<file path="src/rtl/alu_seq_ctrl.sv">
// Multi-cycle ALU sequencer: IDLE -> DECODE -> EXECUTE -> WRITEBACK | TRAP.
// Latency: strobes 3 cycles after accept (trap 2 cycles for illegal instr), 4-cycle throughput.
// Backpressure: instr_ready only in IDLE; instr_valid elsewhere is ignored. Optional macro ALU_SEQ_BRANCH_EN.
module alu_seq_ctrl #(
  parameter logic TRAP_ON_ERROR = 1'b1
) (
  input  logic        clk,
  input  logic        rst,
  input  logic [31:0] instr,
  input  logic        instr_valid,
  output logic        instr_ready,
  input  logic        flagC,
  input  logic        flagZ,
  input  logic        flagError,
  input  logic        flagNegativo,
  output logic [3:0]  SEL_OP,
  output logic        srcA_SEL,
  output logic        srcB_SEL,
  output logic        reg_we,
  output logic        pc_we,
  output logic        pc_src,
  output logic        done,
  output logic        trap
);

  localparam logic [3:0] OP_ADD  = 4'b0000;
  localparam logic [3:0] OP_SUB  = 4'b0001;
  localparam logic [3:0] OP_AND  = 4'b0010;
  localparam logic [3:0] OP_OR   = 4'b0011;
  localparam logic [3:0] OP_XOR  = 4'b0100;
  localparam logic [3:0] OP_SLL  = 4'b0101;
  localparam logic [3:0] OP_SRL  = 4'b0110;
  localparam logic [3:0] OP_SRA  = 4'b0111;
  localparam logic [3:0] OP_SLT  = 4'b1000;
  localparam logic [3:0] OP_SLTU = 4'b1001;

  localparam logic [6:0] OPC_R     = 7'b0110011;
  localparam logic [6:0] OPC_I     = 7'b0010011;
  localparam logic [6:0] OPC_AUIPC = 7'b0010111;
`ifdef ALU_SEQ_BRANCH_EN
  localparam logic [6:0] OPC_BR    = 7'b1100011;
`endif

  typedef enum logic [2:0] {
    IDLE      = 3'd0,
    DECODE    = 3'd1,
    EXECUTE   = 3'd2,
    WRITEBACK = 3'd3,
    TRAP      = 3'd4
  } state_t;

  state_t     state, state_nxt;

  // Only opcode/funct3/funct7 matter; register and immediate fields are not used here.
  logic [6:0] opc_q;
  logic [2:0] f3_q;
  logic [6:0] f7_q;

  logic       dec_legal;
  logic [3:0] dec_op;
  logic       dec_a;
  logic       dec_b;

`ifdef ALU_SEQ_BRANCH_EN
  logic       dec_branch;
  logic       is_branch;
  logic       br_taken;
  logic       taken_now;
  logic       unused_sig;
  assign unused_sig = ^{instr[24:15], instr[11:7]};
`else
  logic       unused_sig;
  assign unused_sig = ^{flagC, flagZ, flagNegativo, instr[24:15], instr[11:7]};
`endif

  // funct3 -> ALU op; alt is funct7[5], sub_ok selects SUB on funct3 000 (R-type only).
  function automatic logic [3:0] alu_map(input logic [2:0] f3, input logic alt, input logic sub_ok);
    logic [3:0] op;
    case (f3)
      3'b000:  op = (alt && sub_ok) ? OP_SUB : OP_ADD;
      3'b001:  op = OP_SLL;
      3'b010:  op = OP_SLT;
      3'b011:  op = OP_SLTU;
      3'b100:  op = OP_XOR;
      3'b101:  op = alt ? OP_SRA : OP_SRL;
      3'b110:  op = OP_OR;
      default: op = OP_AND;
    endcase
    return op;
  endfunction

  // Instruction decode of the latched word, used during DECODE.
  always_comb begin
    dec_legal  = 1'b0;
    dec_op     = OP_ADD;
    dec_a      = 1'b0;
    dec_b      = 1'b0;
`ifdef ALU_SEQ_BRANCH_EN
    dec_branch = 1'b0;
`endif
    case (opc_q)
      OPC_R: begin
        dec_legal = (f7_q == 7'b0000000) || (f7_q == 7'b0100000);
        dec_op    = alu_map(f3_q, f7_q[5], 1'b1);
      end
      OPC_I: begin
        dec_legal = 1'b1;
        dec_b     = 1'b1;
        dec_op    = alu_map(f3_q, f7_q[5], 1'b0);
      end
      OPC_AUIPC: begin
        dec_legal = 1'b1;
        dec_a     = 1'b1;
        dec_b     = 1'b1;
      end
`ifdef ALU_SEQ_BRANCH_EN
      OPC_BR: begin
        dec_legal  = (f3_q != 3'b010) && (f3_q != 3'b011);
        dec_op     = OP_SUB;
        dec_branch = 1'b1;
      end
`endif
      default: dec_legal = 1'b0;
    endcase
  end

`ifdef ALU_SEQ_BRANCH_EN
  // Branch condition from the SUB flags; flagC=1 means no borrow (A >= B unsigned).
  always_comb begin
    taken_now = 1'b0;
    case (f3_q)
      3'b000:  taken_now = flagZ;
      3'b001:  taken_now = !flagZ;
      3'b100:  taken_now = flagNegativo;
      3'b101:  taken_now = !flagNegativo;
      3'b110:  taken_now = !flagC;
      3'b111:  taken_now = flagC;
      default: taken_now = 1'b0;
    endcase
  end
`endif

  // Next-state and Moore strobes; all strobes come from the state so a reset cancels them.
  always_comb begin
    state_nxt   = state;
    instr_ready = 1'b0;
    reg_we      = 1'b0;
    pc_we       = 1'b0;
    pc_src      = 1'b0;
    done        = 1'b0;
    trap        = 1'b0;
    case (state)
      IDLE: begin
        instr_ready = 1'b1;
        if (instr_valid) state_nxt = DECODE;
      end
      DECODE:  state_nxt = dec_legal ? EXECUTE : TRAP;
      EXECUTE: state_nxt = (TRAP_ON_ERROR && flagError) ? TRAP : WRITEBACK;
      WRITEBACK: begin
        pc_we     = 1'b1;
        done      = 1'b1;
`ifdef ALU_SEQ_BRANCH_EN
        reg_we    = !is_branch;
        pc_src    = is_branch && br_taken;
`else
        reg_we    = 1'b1;
`endif
        state_nxt = IDLE;
      end
      TRAP: begin
        trap      = 1'b1;
        state_nxt = IDLE;
      end
      default: state_nxt = IDLE;
    endcase
  end

  // State register, instruction latch and ALU control registers.
  always_ff @(posedge clk) begin
    if (rst) begin
      state    <= IDLE;
      opc_q    <= '0;
      f3_q     <= '0;
      f7_q     <= '0;
      SEL_OP   <= OP_ADD;
      srcA_SEL <= 1'b0;
      srcB_SEL <= 1'b0;
`ifdef ALU_SEQ_BRANCH_EN
      is_branch <= 1'b0;
      br_taken  <= 1'b0;
`endif
    end else begin
      state <= state_nxt;
      if (state == IDLE && instr_valid) begin
        opc_q <= instr[6:0];
        f3_q  <= instr[14:12];
        f7_q  <= instr[31:25];
      end
      if (state == DECODE && dec_legal) begin
        SEL_OP   <= dec_op;
        srcA_SEL <= dec_a;
        srcB_SEL <= dec_b;
`ifdef ALU_SEQ_BRANCH_EN
        is_branch <= dec_branch;
`endif
      end
`ifdef ALU_SEQ_BRANCH_EN
      if (state == EXECUTE) br_taken <= taken_now;
`endif
    end
  end

endmodule

</file>
<file path="config.mk">
export PLATFORM = asap7
export DESIGN_NAME = alu_seq_ctrl
export DESIGN_NICKNAME = d
export VERILOG_FILES = /design/src/rtl/alu_seq_ctrl.sv
export SDC_FILE = /design/constraint.sdc
export NUM_CORES = 1
export LEC_CHECK = 0
export BUFFER_PORTS_ARGS = -buffer_cell BUFx2_ASAP7_75t_R
export CAP_MARGIN = 20
export CELL_PAD_IN_SITES_DETAIL_PLACEMENT = 2
export CELL_PAD_IN_SITES_GLOBAL_PLACEMENT = 2
export CORE_ASPECT_RATIO = 1.1
export CORE_MARGIN = 3
export CORE_UTILIZATION = 33
export CORNER = TC
export CTS_CLUSTER_DIAMETER = 5
export CTS_CLUSTER_SIZE = 40
export DETAILED_ROUTE_END_ITERATION = 6
export PLACE_DENSITY = 0.86
export REMOVE_ABC_BUFFERS = 1
export SLEW_MARGIN = 20
export SYNTH_ARGS = -nofsm -noshare
export SYNTH_HDL_FRONTEND = slang
export SYNTH_SLANG_ARGS = --single-unit
</file>
<file path="constraint.sdc">
# times in ps, capacitances in fF
create_clock -name clk -period 505 [get_ports clk]
set_clock_uncertainty 5 [all_clocks]
set_input_delay 75.75 -clock clk [delete_from_list [all_inputs] [get_ports clk]]
set_output_delay 75.75 -clock clk [all_outputs]
set_load 1 [all_outputs]
</file>
After elaboration in Yosys (flattened, before gate mapping)
Index checks and enable logic that the tools add are counted.
{ "classes": {"eq_ne": 15, "muxes": 15, "reduce_logical": 7} }
{ "ops": {"columns": ["operator", "n"], "rows": [
  ["$pmux W4 S7", 2],
  ["$eq A7 B5 Y1 const B", 2],
  ["$eq A7 B6 Y1 const B", 2],
  ["$eq A3 B2 Y1 const B", 4],
  ["$eq A3 B3 Y1 const B", 4],
  ["$mux W3", 3],
  ["$pmux W3 S3", 1],
  ["$pmux W4 S2", 1],
  ["$logic_not A7 Y1", 1],
  ["$mux W1", 7],
  ["$eq A3 B1 Y1 const B", 2],
  ["$logic_not A3 Y1", 2],
  ["$logic_and A1 B1 Y1", 2],
  ["$ne A2 B2 Y1 const B", 1],
  ["$pmux W1 S2", 1],
  ["$reduce_or A2 Y1", 1],
  ["$logic_or A1 B1 Y1", 1]
]} }
{ "totals": {"register_bits": 26, "inputBits": 39, "word_cells": 44} }

Longest topological paths before layout
Gate-level depths: netlist (run 1).
{ "logic_depth": {"ltp_word": 5, "ltp_mapped": 5} }

Worst setup path before layout (run 1)
OpenSTA, ideal clock, no wires.
{ "synth_path": {"path_type": "reg-to-reg", "start": "register state[1]", "end": "register srcA_SEL", "setup_ps": 21.2, "t_arrival_ps": 202.4, "required_time_ps": 478.8, "slack_ps": 276.4, "path_stages_with_launch": 6, "synth_period_minus_slack_ps": 228.6, "cell_sequence": "DFFHQNx1 INVx2 OR3x1 BUFx2 OR5x1 OAI21x1"} }
{ "synth_between": {"elab_chain_cells": 2} }
{ "synth_rtl": {"columns": ["element", "line", "rtl"], "rows": [
  ["start: declaration", "52", "state_t state, state_nxt;"],
  ["start signal: assignment", "193", "state <= state_nxt;"],
  ["$eq A3 B1 Y1", "199", "if (state == DECODE && dec_legal) begin"],
  ["$logic_and A1 B1 Y1", "199", null],
  ["end signal: assignment", "186", "srcA_SEL <= 1'b0;"],
  ["end signal: assignment", "201", "srcA_SEL <= dec_a;"],
  ["end: declaration", "17", "output logic srcA_SEL,"]
]} }
No other way between the ends.
A chain may end at the register's enable or synchronous reset.

Worst setup path in the final report (run 1)
{ "layout_path": {"start": "register state[0]", "end": "output instr_ready"} }
{ "layout_between": {"elab_chain_cells": 2} }
{ "layout_rtl": {"columns": ["element", "line", "rtl"], "rows": [
  ["$logic_not A3 Y1", "152", "case (state)"],
  ["$mux W1", "152", null],
  ["end: declaration", "11", "output logic instr_ready,"]
]} }
No other way between the ends.

==> results of run 1 <==
cells in the mapped netlist (all sizes together):
master	number
AO31	1
OR2	3
OA21	1
TIELO	1
OR3	2
NOR2	5
OA31	4
OA211	17
OAI21	2
OR5	2
BUF	12
NOR3	1
INV	19
AND3	9
NAND2	10
DFFHQN	26
AOI21	2
AND5	2
OR4	3
AO21	14
AND2	1
AND4	5
state kept, by name, summed over array words and instances (netlist names):
register	cells
srcA_SEL	1
state	3
opc_q	7
srcB_SEL	1
SEL_OP	4
f3_q	3
f7_q	7
critical path: stages, from the launching register on:
cell      delay, ps
DFFHQNx1         84
AND3x1           71
BUFx2            36
metrics by stage:
step / util (%) / power [mW]
2_1_floorplan: - / 0.0861
3_3_place_gp: 40.0 / 0.0916
3_5_place_dp: 40.0 / 0.0922
4_1_cts: 40.4 / 0.114
5_1_grt: 40.4 / 0.116
6_report: 40.4 / 0.113
cell type report:
class,instances,area [µm²]
inverters,19,0.860
clock buffers,3,0.219
well taps,56,1.63
flip-flops and latches,26,7.58
fillers,346,32.1
repair buffers,31,2.26
multi-input cells,84,9.16
tie cells,1,0.0437
where the power goes:
part	switching [mW]	internal (mW)	total (mW)	leakage, nW
Combinational	0.0104	0.0105	0.0209	11.6
Clock	0.0175	0.00626	0.0238	0.205
Sequential	0.00347	0.0650	0.0685	5.83
Total	0.0314	0.0817	0.113	17.6
per-layer routing:
metal	share of wire (%)	global-route usage [%]	vias up	routed length, µm
M1	-	-	539	-
M2	34	4.71	667	145
M3	48	5.65	44	203
M4	12	2.15	21	51
M5	5.6	1.01	0	24
M6	0	0	0	0
M7	0	0	-	0
how the worst max path moves through the flow:
| stage | slack [ps] | depth (start not counted) | endpoint | from |
|---|---|---|---|---|
| floorplan | 250 | 4 | f7_q[0] | state[0] |
| global placement | 226 | 4 | f7_q[3] | state[0] |
| detailed placement | 224 | 4 | f7_q[4] | state[0] |
| CTS | 181 | 2 | instr_ready | state[0] |
| global route | 171 | 2 | instr_ready | state[0] |
| finish | 182 | 2 | instr_ready | state[0] |
cells in the final DEF, fill, tap and decap left out, types with 2 or more instances in the layout:
| master | Yosys | layout |
|---|---|---|
| BUFx2 | 8 | 34 |
| DFFHQNx1 | 26 | 26 |
| INVx1 | 17 | 17 |
| OA211x2 | 17 | 17 |
| AO21x1 | 14 | 14 |
| AND3x1 | 9 | 9 |
| NAND2x1 | 9 | 9 |
| NOR2x1 | 5 | 5 |
| AND4x1 | 4 | 4 |
| OA31x2 | 4 | 4 |
| OR4x1 | 3 | 3 |
| OR2x2 | 3 | 3 |
| INVx2 | 2 | 2 |
| OR5x1 | 2 | 2 |
| OR3x1 | 2 | 2 |
| AOI21x1 | 2 | 2 |
| AND5x1 | 2 | 2 |
| OAI21x1 | 2 | 2 |
logic make-up (layout without fill, tap and decap cells):
family / after synthesis / in the layout / share of synthesized area (%)
flip-flops: 26 / 26 / 40.7
other: 1 / 1 / 0.235
buffers and inverters: 31 / 53 / 9.94
AND/OR/NAND/NOR: 43 / 43 / 22.9
AO/OA/AOI/OAI: 41 / 41 / 26.2
==> metrics.md, run 1 <==
| Metric | Value |
|---|---|
| Ratio of final minimum period to clock period | 64.0% |
| Routed vias | 1,271 |
| Dpl cell area | 21.5 µm² |
| R2r endpoint | f7_q[4] |
| Die H | 13.9 µm |
| Antenna cell count | 0 |
| Clock transition at the registers of the reported paths | 42 ps |
| Cell Pwr Density | 5200 nW/µm² |
| Routability congestion estimate | 0.479 |
| # rows | 28 |
| Number of global-route vias before repair | 1,315 |
| Yosys top cell by area | DFFHQNx1 |
| Arrival time at the worst endpoint | 242 ps |
| Setup TNS | 0 ps |
| Post-Place Setup Slack | 224 ps |
| Worst r2r src | state[0] |
| Library cells used by synthesis | 27 |
| Skew-Pair Late Insertion Delay | 50 ps |
| Syn_area_per_cell | 0.131 µm² |
| CP startpoint kind | register |
| # port buffers | 31 |
| Clk buf depth | 2 |
| CORE AREA | 53.9 µm² |
| Sequential fraction of the synthesis area | 40.7% |
| Final hold violation count | 0 |
| Vias per cell | 5.78 |
| Share of the synthesized area in the top cell type | 40.7% |
| H-tree depth | 1 |
| CP Class | register to output pin |
| Hold depth | 2 |
| Dpl cells | 217 |
| Initial Util | 34.6% |
| Synth top area cells | DFFHQNx1 (41%), OA211x2 (11%), AO21x1 (6.6%) |
| Leakage power | 17.6 nW |
| Root buffer cell | BUFx2 |
| Area Overhead vs Synth | 16.7% |
| GR Overflow Total | 0 |
| Relative slew margins | 58.9% |
| Design area | 21.8 µm² |
| Pin count of the biggest net entering global routing | 26 |
| DRT iter0 DRCs | 27 |
| Drt total wl | 425 µm |
| FMAX | 3100 MHz |
| Final #Nets | 205 |
| Worst-Margin Slew | 131 ps |
| All-Layer GR Usage | 2.77% |
| Pins Over Slew Limit | 0 |
| Final setup margin | 182 ps |
| Fraction of layout cells with a size suffix above 1 | 40.2% |
| Critical hold path startpoint | instr[26] |
| Status | finished, final reports clean |
| Worst reg2reg path depth | 4 |
| Maximum capacitance violations | 0 |
| Num ports | 51 |
| Die W | 13.2 µm |
| Crit path time final | 323 ps |
| CTS buffer count | 3 |
| Hpwl dp | 351 µm |
| Hold Path Class | input port to register |
| Synth warn | 1 |
| Final Hold Slack | 45.6 ps |
| CTS tree | done |
| DRT antenna net count | 0 |
| CTS sink cnt | 26 |
| Cell Area, Synth | 18.6 µm² |
| Critical Path RT | 424 ps |
| Unrepaired setup endpoints after global routing | no |
| First-pass DRT Iterations | 2 |
| CP Capture Type | output pin |
| # Post-CTS Setup Buffers | 0 |
| Drc violations | 0 |
| Cts repair resizes | 0 |
| Die area | 183 µm² |
| Post-Synthesis Cells | 142 |
| #FFs+latches synth | 26 |
| First-pass GRT wire length | 661 µm |
| Flop2flop setup slack | 216 ps |
| Peak VDD IR | 0.000990 V |
| Post-CTS Hold Fix Bufs | 0 |
| Hold EP | f7_q[1] |
| Non-Filler Instances | 220 |
| Max FO, Critical Path | 11 |
| WL/cell | 1.93 µm |
| Setup violators final | 0 |
No activity file was read; power rests on OpenSTA's default activity.
==> inputs of run 2 (changes only) <==
Settings changed: CORE_UTILIZATION 33 to 28, PLACE_DENSITY 0.86 to 0.78.
Clock period 505 ps to 270 ps, I/O delays scaled along.
==> run 2 against run 1 <==
Compared with the run above:
- core utilization fell by 4.2 points
- critical path depth rose by 2
- non-clock buffer count rose by 8
- first-iteration DRC count fell by 48%
- cell area rose by 3.9%
- hold slack got worse by 36 ps
==> metrics.md, run 2 (synthesis gave the netlist of run 1 again) <==
| Metric | Value |
|---|---|
| Drt total wl | 463 µm |
| Hpwl dp | 387 µm |
| All-Layer GR Usage | 2.79% |
| H-tree depth | 1 |
| Peak VDD IR | 0.00205 V |
| Clk buf depth | 2 |
| Worst-Margin Slew | 100 ps |
| Root buffer cell | BUFx2 |
| Leakage power | 18.9 nW |
| Routability congestion estimate | 0.489 |
| Final Hold Slack | 9.68 ps |
| Commonest non-fill, non-tap cell in the layout | BUFx2 |
| Final Power | 0.214 mW |
| First-pass GRT wire length | 723 µm |
| Ratio of final minimum period to clock period | 96.3% |
| Hold Path Class | input port to register |
| Die H | 14.6 µm |
| Drc violations | 0 |
| CP Capture Type | output pin |
| Area Overhead vs Synth | 21.3% |
| Clock transition at the registers of the reported paths | 42 ps |
| DRT antenna net count | 0 |
| Initial Util | 29.8% |
| Dpl cell area | 21.9 µm² |
| Relative slew margins | 68.7% |
| DRT iter0 DRCs | 14 |
| FMAX | 3850 MHz |
| CP startpoint kind | register |
| Commonest non-fill, non-tap cells in the layout | BUFx2 (34), DFFHQNx1 (26), INVx1 (17), OA211x2 (17), AO21x1 (14) |
| Setup violators final | 0 |
| Pins Over Slew Limit | 0 |
| Number of global-route vias before repair | 1,407 |
| Vias per cell | 5.73 |
| Final setup margin | 10.0 ps |
| Design area | 22.6 µm² |
| Arrival time at the worst endpoint | 214 ps |
| Final hold violation count | 0 |
| Dpl cells | 224 |
| # port buffers | 31 |
| CP Class | register to output pin |
| Num ports | 51 |
| Skew-Pair Late Insertion Delay | 50 ps |
| WL/cell | 2.00 µm |
| Top Registers | f7_q: 7 flops, opc_q: 7 flops, SEL_OP: 4 flops |
| First-pass DRT Iterations | 2 |
| Die W | 13.8 µm |
| Cell Pwr Density | 9480 nW/µm² |
| Routed vias | 1,329 |
| CTS sink cnt | 26 |
| Crit path time final | 260 ps |
| Die area | 201 µm² |
| Critical Path RT | 225 ps |
| CTS tree | done |
| # rows | 30 |
| Fraction of layout cells with a size suffix above 1 | 44.2% |
| Post-layout util | 36.1% |
| Non-Filler Instances | 232 |
| Status | finished, final reports clean |
| Setup TNS | 0 ps |
| CTS buffer count | 3 |
| Final #Nets | 213 |
| Antenna cell count | 0 |
| Maximum capacitance violations | 0 |
| CORE AREA | 62.5 µm² |
| Post-Place Setup Slack | 23.8 ps |
| Max FO, Critical Path | 5 |
| GR Overflow Total | 0 |
| Pin count of the biggest net entering global routing | 26 |
==> run 2: cell count changes in the layout (fill, tap and decap cells not counted) <==
| cell | delta |
|---|---|
| AND3x1 | -2 |
| AND3x2 | +2 |
| BUFx3 | +8 |
==> run 2: what timing repair did <==
| item | CTS | global route |
|---|---|---|
| gates resized for setup | 0 | 2 |
| pin swaps | 0 | 1 |
| hold buffers | 0 | 0 |
| setup endpoints to repair | 1 | 4 |
| setup buffers | 3 | 2 |
==> run 2: final timing paths <==
kind / cells past startpoint / slack, ps / to / from
setup / recovery: 4 / 10 / reg_we / state[0]
setup reg to reg: 4 / 23 / srcA_SEL / opc_q[3]
hold reg to reg: 2 / 63 / srcB_SEL / srcB_SEL
hold / removal: 2 / 10 / opc_q[1] / instr[1]
==> run 2: cell type report <==
type / instances / area, µm²
Tie cell: 1 / 0.0437
Clock buffer: 3 / 0.219
Inverter: 19 / 0.860
Fill cell: 397 / 39.9
Timing Repair Buffer: 39 / 2.96
Multi-Input combinational cell: 84 / 9.19
Sequential cell: 26 / 7.58
Tap cell: 60 / 1.75
==> run 2: routing by layer <==
layer	routed length, µm	vias up	global-route usage [%]
M1	-	555	-
M2	160	700	4.78
M3	210	57	5.42
M4	71	17	2.54
M5	21	0	0.959
M6	0	0	0
M7	0	-	0
==> run 2: critical path, cell delays in order (launching register included) <==
cell	delay, ps
DFFHQNx1	67
BUFx3	29
INVx1	14
AND3x2	32
BUFx2	21
==> run 2: where the power goes <==
| part | internal, mW | switching (mW) | leakage [nW] |
|---|---|---|---|
| clock | 0.0117 | 0.0327 | 0.205 |
| sequential | 0.122 | 0.00602 | 5.83 |
| combinational | 0.0215 | 0.0206 | 12.9 |
| total | 0.155 | 0.0594 | 18.9 |
==> inputs of run 3 (changes only) <==
Settings changed: BUFFER_PORTS_ARGS -buffer_cell BUFx2_ASAP7_75t_R to default, CORE_UTILIZATION 28 to 34, DONT_BUFFER_PORTS from default to 1, PLACE_DENSITY 0.78 to 0.77.
==> run 3 against run 2 <==
Compared with the run above:
- hold slack worse by 5.5 ps
- die area is 10% lower
- worst setup slack better by 0.93 ps
- maximum frequency is 0.36% higher
- cell count is 9.1% lower
- clock power is 19% higher
- routed wire length is 0.22% lower
- critical path depth is 2 lower
- core utilization is 5.5 points higher
- cell area is 5.8% lower
==> metrics.md, run 3 (synthesis gave the netlist of run 1 again) <==
| Metric | Value |
|---|---|
| FF/Latch Area | 7.58 µm² |
| CP Capture Type | output pin |
| Number of global-route vias before repair | 1,358 |
| # port buffers | 0 |
| Setup violators final | 0 |
| Max FO, Critical Path | 10 |
| Crit path time final | 259 ps |
| Final #Nets | 197 |
| Cell Pwr Density | 10,300 nW/µm² |
| Area Overhead vs Synth | 14.2% |
| H-tree depth | 1 |
| All-Layer GR Usage | 3.13% |
| Pin count of the biggest net entering global routing | 26 |
| DRT iter0 DRCs | 40 |
| # rows | 27 |
| Commonest non-fill, non-tap cell in the layout | DFFHQNx1 |
| Num ports | 51 |
| Relative slew margins | 69.1% |
| Routability congestion estimate | 0.480 |
| # Post-CTS Setup Buffers | 0 |
| Antenna cell count | 0 |
| Root buffer cell | BUFx2 |
| Die W | 13.1 µm |
| WL/cell | 2.19 µm |
| Die H | 13.8 µm |
| GR Overflow Total | 0 |
| Final hold violation count | 0 |
| Setup TNS | 0 ps |
| Peak VDD IR | 0.00168 V |
| FMAX | 3860 MHz |
| CP Class | register to output pin |
| Ratio of final minimum period to clock period | 95.9% |
| Dpl cell area | 19.6 µm² |
| Hpwl dp | 342 µm |
| First-pass DRT Iterations | 4 |
| Design area | 21.3 µm² |
| Vias per cell | 6.01 |
| Drc violations | 0 |
| Clock transition at the registers of the reported paths | 45 ps |
| Post-layout util | 41.6% |
| Clk buf depth | 2 |
| Critical Path RT | 225 ps |
| Skew-Pair Late Insertion Delay | 51 ps |
| Status | finished, final reports clean |
| CTS sink cnt | 26 |
| Routed vias | 1,268 |
| CTS tree | done |
| Fraction of layout cells with a size suffix above 1 | 37.6% |
| CORE AREA | 51.2 µm² |
| Top Registers | f7_q: 7 flops, opc_q: 7 flops, SEL_OP: 4 flops |
| Pins Over Slew Limit | 0 |
| Commonest non-fill, non-tap cells in the layout | DFFHQNx1 (26), BUFx2 (22), INVx1 (17), OA211x2 (17), AO21x1 (14) |
| CP startpoint kind | register |
| Unrepaired setup endpoints after global routing | no |
| Maximum capacitance violations | 0 |
| Drt total wl | 462 µm |
| First-pass GRT wire length | 719 µm |
| Leakage power | 16.8 nW |
| Initial Util | 36.4% |
| Die area | 180 µm² |
| CTS buffer count | 3 |
| Fillers | 323 |
| Hold Path Class | input port to register |
| Arrival time at the worst endpoint | 214 ps |
| Multi-input gate area | 9.16 µm² |
| Worst-Margin Slew | 98.8 ps |
| DRT antenna net count | 0 |
==> run 3: path summary, 6_finish.rpt <==
kind / cells past startpoint / endpoint / slack [ps] / from
worst min register to register: 2 / srcB_SEL / 62 / srcB_SEL
worst min-delay path: 3 / SEL_OP[2] / 4 / rst
worst max register to register: 4 / srcA_SEL / 24 / state[2]
worst max-delay path: 2 / instr_ready / 11 / state[0]
==> run 3: final cells by class <==
type / instances / area share (%)
tie: 1 / 0.205
timing repair buffer: 23 / 8.15
inverter: 19 / 4.04
multi-input combinational: 84 / 43.0
sequential: 26 / 35.6
clock buffer: 4 / 1.58
tap: 54 / 7.40
==> run 3: per-stage QoR <==
step | power [mW] | setup WS (ps) | hold WS [ps] | cells
2_1_floorplan | 0.161 | 14.5 | 45.9 | 130
3_3_place_gp | 0.166 | 34.0 | 48.9 | 188
3_5_place_dp | 0.167 | 31.4 | 48.7 | 188
4_1_cts | 0.220 | 10.8 | 3.08 | 211
5_1_grt | 0.227 | 2.50 | 1.15 | 211
6_report | 0.220 | 11.0 | 4.17 | 211
==> run 3: where the power goes <==
group          leakage [nW]  total, mW  internal, mW  switching (mW)
clock                 0.341     0.0530        0.0183          0.0347
sequential             5.83      0.128         0.122         0.00621
combinational          10.7     0.0393        0.0201          0.0192
total                  16.8      0.220         0.160          0.0601
==> run 3: metal layers <==
layer  share of wire (%)  routed length, µm  track usage [%]
M2                    35                162             5.50
M3                    47                216             6.15
M4                    12                 55             2.40
M5                   5.8                 27             1.27
M6                     0                  0                0
M7                     0                  0                0
==> run 3: critical path, cell delays in order, from the launching register on <==
cell      delay, ps
DFFHQNx1         83
AND3x1           44
BUFx3            32
==> run 3: timing repair <==
| item | in CTS | in global routing |
|---|---|---|
| hold endpoints to repair | 21 | 0 |
| hold buffers | 19 | 0 |
| gates resized for setup | 0 | 0 |
